`src/rtl/led_frame_fifo.sv`:
```
// Pixel FIFO (first-word-fall-through) with a frame sequencer for an LED serializer.
// Optional sticky overflow/underflow flags are built when LED_FIFO_STATUS_EN is defined.
module led_frame_fifo #(
  parameter int DATA_W  = 24,
  parameter int DEPTH   = 16,
  parameter int LED_NUM = 4,
  parameter int GAP_CYC = 5
) (
  input  logic                     clk,
  input  logic                     rst,
  input  logic                     wr_en,
  input  logic [DATA_W-1:0]        wr_data,
  output logic                     full,
  input  logic                     rd_en,
  output logic [DATA_W-1:0]        rd_data,
  output logic                     empty,
  output logic [$clog2(DEPTH):0]   level,
  output logic                     frame_start,
  output logic                     busy,
  input  logic                     err_clr,
  output logic                     overflow,
  output logic                     underflow
);

  localparam int PTR_W = $clog2(DEPTH);
  localparam int LVL_W = PTR_W + 1;
  localparam int CNT_W = (LED_NUM > 1) ? $clog2(LED_NUM) : 1;
  localparam int GAP_W = (GAP_CYC > 1) ? $clog2(GAP_CYC) : 1;

  typedef enum logic [1:0] {IDLE, START, SEND, GAP} state_t;

  logic [DATA_W-1:0] mem_q [DEPTH];
  logic [PTR_W-1:0]  wr_ptr_q, rd_ptr_q;
  logic [LVL_W-1:0]  level_q, level_d;
  logic              empty_q, full_q;
  logic              push, pop;

  state_t            state_q;
  logic [CNT_W-1:0]  cnt_q;
  logic [GAP_W-1:0]  gap_q;
  logic              frame_start_q, busy_q;

  // A push into a full FIFO is still legal when a real pop frees a slot this cycle.
  assign pop  = !rst && rd_en && !empty_q;
  assign push = !rst && wr_en && (!full_q || pop);

  always_comb begin
    level_d = level_q;
    if (push && !pop)
      level_d = level_q + LVL_W'(1);
    else if (pop && !push)
      level_d = level_q - LVL_W'(1);
  end

  always_ff @(posedge clk) begin
    if (push)
      mem_q[wr_ptr_q] <= wr_data;
  end

  always_ff @(posedge clk) begin
    if (rst) begin
      wr_ptr_q <= '0;
      rd_ptr_q <= '0;
      level_q  <= '0;
      empty_q  <= 1'b1;
      full_q   <= 1'b0;
    end else begin
      if (push)
        wr_ptr_q <= wr_ptr_q + PTR_W'(1);
      if (pop)
        rd_ptr_q <= rd_ptr_q + PTR_W'(1);
      level_q <= level_d;
      empty_q <= (level_d == '0);
      full_q  <= (level_d == LVL_W'(DEPTH));
    end
  end

  // Only pops taken while in SEND count towards the current frame.
  always_ff @(posedge clk) begin
    if (rst) begin
      state_q       <= IDLE;
      cnt_q         <= '0;
      gap_q         <= '0;
      frame_start_q <= 1'b0;
      busy_q        <= 1'b0;
    end else begin
      case (state_q)
        IDLE: begin
          if (level_q >= LVL_W'(LED_NUM)) begin
            state_q       <= START;
            frame_start_q <= 1'b1;
            busy_q        <= 1'b1;
          end
        end
        START: begin
          state_q       <= SEND;
          frame_start_q <= 1'b0;
        end
        SEND: begin
          if (pop) begin
            if (cnt_q == CNT_W'(LED_NUM - 1)) begin
              cnt_q <= '0;
              if (GAP_CYC == 0) begin
                state_q <= IDLE;
                busy_q  <= 1'b0;
              end else begin
                state_q <= GAP;
              end
            end else begin
              cnt_q <= cnt_q + CNT_W'(1);
            end
          end
        end
        GAP: begin
          if (gap_q == GAP_W'(GAP_CYC - 1)) begin
            gap_q   <= '0;
            state_q <= IDLE;
            busy_q  <= 1'b0;
          end else begin
            gap_q <= gap_q + GAP_W'(1);
          end
        end
        default: begin
          state_q       <= IDLE;
          frame_start_q <= 1'b0;
          busy_q        <= 1'b0;
        end
      endcase
    end
  end

`ifdef LED_FIFO_STATUS_EN
  logic overflow_q, underflow_q;

  // A new error in the same cycle as err_clr wins, so no event is lost.
  always_ff @(posedge clk) begin
    if (rst) begin
      overflow_q  <= 1'b0;
      underflow_q <= 1'b0;
    end else begin
      overflow_q  <= (overflow_q  && !err_clr) || (wr_en && !push);
      underflow_q <= (underflow_q && !err_clr) || (rd_en && empty_q);
    end
  end

  assign overflow  = overflow_q;
  assign underflow = underflow_q;
`else
  logic unused_err_clr;
  assign unused_err_clr = err_clr;
  assign overflow  = 1'b0;
  assign underflow = 1'b0;
`endif

  assign rd_data     = mem_q[rd_ptr_q];
  assign empty       = empty_q;
  assign full        = full_q;
  assign level       = level_q;
  assign frame_start = frame_start_q;
  assign busy        = busy_q;

endmodule

```
`config.mk`:
```
export PLATFORM = asap7
export DESIGN_NAME = led_frame_fifo
export DESIGN_NICKNAME = d
export VERILOG_FILES = /design/src/rtl/led_frame_fifo.sv
export SDC_FILE = /design/constraint.sdc
export NUM_CORES = 1
export LEC_CHECK = 0
export BUFFER_PORTS_ARGS = -buffer_cell BUFx2_ASAP7_75t_R
export CAP_MARGIN = 10
export CORE_UTILIZATION = 30
export CORNER = TC
export CTS_BUF_LIST = BUFx8_ASAP7_75t_R
export CTS_CLUSTER_DIAMETER = 30
export DETAILED_ROUTE_END_ITERATION = 6
export SYNTH_ARGS = -nofsm -noshare
export SYNTH_HDL_FRONTEND = slang
export SYNTH_SLANG_ARGS = --single-unit
```
`constraint.sdc`:
```
# times in ps, capacitances in fF
create_clock -name clk -period 550 [get_ports clk]
set_input_delay 55 -clock clk [delete_from_list [all_inputs] [get_ports clk]]
set_output_delay 55 -clock clk [all_outputs]
set_load 10 [all_outputs]
```
Word level (Yosys, flattened, before mapping)
Memories as Yosys holds them, arrays and structs flattened. A register that Yosys moved wholly into a read port is not among the register bits.
Index checks and enable logic that the tools add are counted.

word-level totals
  flip-flop bits (word level) = 24
  memory bits (writable) = 384
  bits of input ports = 29
  output and inout bits = 35
  word-level logic and storage cells = 65
  memories = 1

cells by class
  add/subtract/negate cells = 6
  $lt $le $gt $ge = 1
  eq/ne operators = 10
  multiplexer cells = 17
  reductions and logical operators = 20

memory list
  memory  words  bits a word  rd ports  clocked after memory_dff  write ports  line  RTL
  mem_q   16     24           1         1                         1            32    logic [DATA_W-1:0] mem_q [DEPTH];

operators by type and width
  operator               number
  $mux W2                5
  $mux W5                2
  $add A4 B1 Y4 const B  2
  $mux W4                2
  $ne A2 B2 Y1 const B   4
  $pmux W2 S4            1
  $eq A2 B2 Y1 const B   3
  $logic_and A1 B1 Y1    6
  $add A5 B1 Y5 const B  1
  $eq A5 B5 Y1 const B   1
  $ge A5 B3 Y1 const B   1
  $logic_not A1 Y1       5
  $logic_not A5 Y1       1
  $sub A5 B1 Y5 const B  1
  $mux W1                4
  $pmux W1 S2            2
  $reduce_and A2 Y1      2
  $reduce_and A4 Y1      1
  $reduce_bool A2 Y1     2
  $add A3 B1 Y3 const B  1
  $eq A3 B3 Y1 const B   1
  $mux W3                1
  $reduce_and A3 Y1      1
  $add A2 B1 Y2 const B  1
  3 further kinds        3

Longest topological paths before layout
  word-level depth = 10
  mapped depth = 8
  depth with buffers taken out = 5

Worst setup path after synthesis
OpenSTA, ideal clock, no wires.

  kind = reg-to-output
  from = register with a tool-made name
  to = output port rd_data[0]
  arrival = 267.7 ps
  setup slack = 227.3 ps
  cell stages (with the launch flop) = 9
  buffers on the path = 3
  cell sequence = DFFHQNx1 -> BUFx3 -> BUFx3 -> BUFx3 -> NAND2x1 -> OA211x2 -> OR3x1 -> AND3x1 -> AO21x1

RTL lines
  what           line  RTL
  end, declared  15    output logic [DATA_W-1:0] rd_data,

==> metrics <==
global-route wire length before repair 9073 µm; PortBufs 60; measured slew at the worst slew-check pin 315.0 ps; largest net degree at the start of global routing 156; Post-synth ARST share 0%; Final Core Density 31.61%; Total Die Area 1062 µm²; CP Cell Sequence BUFx10 -> OA211x2 -> OR3x1 -> AND3x1 -> AO21x1 -> BUFx2; cell row count 112; CTS H-tree depth 2; RSZ-0062 raised after global routing false; CP Data Required Time 495 ps; Clock Path Buffers 3; Yosys reg bits 412; Netlist cell types 33; CTS clock-pin slew for the worst setup and hold paths 16 ps; Area contributors post-synth DFFHQNx1, AO21x1, NOR2x1; hold path start wr_data[14]; R2R Path End mem_q[15][20]; M3 WL 2658 µm; hold path endpoint mem_q[0][14]; class of the worst hold path in2reg; CP Class reg2out; status complete, but fails checks; Slew HR 1.565%; Clk Latency, worst-skew pair 89 ps; final setup violation count 6; GR Util All Layers 6.681%; commonest register cell after synthesis DFFHQNx1; Via density 7.464; antenna diode count 0; via total after detailed routing 18,660; Setup WS post-layout -29.84 ps; share of cells above drive strength 1 24.52%; I/O pins 64; Syn Std Cell Area 280.7 µm²; Yosys top cell area share 42.80%; Fin. Hold Viols 0; register area share after synthesis 42.80%; syn_area_per_cell 0.1258 µm²; Pwr Density 7160 nW/µm²; r2r worst-path depth 6; Area Overhead vs Synth 3.906%; r2r setup slk 174 ps; Post-CTS Setup Bufs 0; DRT M2 WL 2639 µm; most common cell in the netlist DFFHQNx1; starting density of the core 30.43%; Slew Limit Fails 0; Critical Path Sink Type output pin; clock tree from TritonCTS built; Die X 32.59 µm; final WL 6064 µm; synth cell count leaders DFFHQNx1, AO21x1, NOR2x1; DP Wirelength 3514 µm; maximum vdd drop 2221 µV; worst r2r src empty; Synth area leader DFFHQNx1; Fillers 4,067; Crit Path Max Fanout 130; TritonRoute pass-1 iters 4; arrival time at the worst endpoint 525 ps; Clock Tree Root BUFx8; ANT nets after route 0; core area 922.6 µm²; GRT Residual Overflow 0; Startpoint Class register; routed wl M4 535 µm; total CTS buffers 47; drt first-iter violations 377; Tmin final 579.8 ps; clock sink count 412; max_cap viols 0; wire per inst 2.426 µm; die height 32.59 µm; Worst path slowest cell OA211x2; DRC violations left 0; Clock Skews 6.755 ps; Nets 2,214; hold path cells 2; GP Congestion 0.5274; Mapped Cells 2,231; overall power 2.088 mW; crit share post-route 105.4%; achievable frequency 1725 MHz; vias in the first global route 16,940; Leak 279.7 nW; Yosys warning total 1; largest stage delay on the critical path 112 ps; failing checks setup timing
==> routing by layer <==
metal,track usage [%],vias to the layer above,share of wire (%)
M1,-,7261,-
M2,17.03,10340,44
M7,0,-,0
M6,0,0,0
M4,1.498,126,8.8
M5,1.930,0,3.8
M3,12.29,930,44
==> layout by cell type (no fill, tap or decap), types with 3 or more instances in the layout <==
master,instances
DFFHQNx1,409
AO21x1,366
NOR2x1,274
NAND2x1,269
INVx1,209
OA211x2,168
OA21x2,127
BUFx2,61
BUFx8,60
OR3x1,53
AND3x1,41
AND2x2,38
OR2x2,30
OAI21x1,24
BUFx3,22
XNOR2x2,9
OR4x1,8
BUFx6f,8
AND4x1,7
INVx2,6
OR5x1,3
AOI21x1,3
BUFx10,3
==> worst max-delay path by stage <==
stage,endpoint,cells past startpoint,slack [ps],from
after floorplan,rd_data[0],8,227,register
after global placement,rd_data[5],6,118,register
after detailed placement,rd_data[6],6,116,register
after CTS,rd_data[16],6,14,register
after global routing,rd_data[6],6,0.3,register
final,rd_data[7],6,-30,register
==> final cells by class <==
type	instances	area [µm²]	area share, %
Inverter	193	8.486	2.909
Clock inverter	24	1.166	0.3999
Tap cell	281	8.194	2.809
Timing Repair Buffer	95	8.325	2.854
Clock buffer	59	10.32	3.539
Sequential cell	412	120.2	41.21
Tie cell	2	0.08748	0.02999
Multi-Input combinational cell	1434	134.9	46.24
==> registers in the layout (all words and copies together), names as in the netlist, 2 cells and up, named ones only <==
signal    count
gap_q         3
cnt_q         2
level         5
wr_ptr_q      4
state_q       2
mem_q       384
rd_ptr_q      4
==> through the flow <==
step	worst slack, ps	area (µm²)	std cells	setup TNS, ps	hold slack [ps]
4_1_cts	14.16	291.6	2500	0	6.709
6_report	-29.84	291.7	2500	-83.01	11.52
2_1_floorplan	227.3	280.8	2232	0	62.67
5_1_grt	0.3019	291.7	2500	0	5.127
3_3_place_gp	118.1	280.1	2416	0	64.74
3_5_place_dp	116.4	280.1	2416	0	64.72
==> critical path, delay by kind of cell (launching register included) <==
kind	cells	cell delay, ps
and+or+nand+nor	2	48
AOI/OAI and AO/OA	2	134
DFF	1	77
buffers and inverters	2	81
==> cell families (layout without fill, tap and decap cells) <==
| group | count (synthesis) | after routing | synth area share, % |
|---|---|---|---|
| flops | 412 | 412 | 42.80 |
| other cells | 1 | 2 | 0.01558 |
| xor+xnor | 11 | 11 | 0.6285 |
| compound gates | 695 | 695 | 24.56 |
| simple gates | 728 | 728 | 22.86 |
| buf+inv | 384 | 371 | 9.136 |
==> power breakdown <==
group | total (mW) | internal [mW] | switching, mW | leakage (nW)
clock network | 0.682 | 0.370 | 0.312 | 14.9
logic | 0.376 | 0.176 | 0.200 | 175
registers | 1.03 | 0.987 | 0.0428 | 89.4
==> repair_timing <==
action,4_1_cts,5_1_grt
hold endpoints to repair,1,0
hold buffers,1,0
gates resized for setup,0,1
setup endpoints to repair,0,8
(Power assumes the default switching activity.)
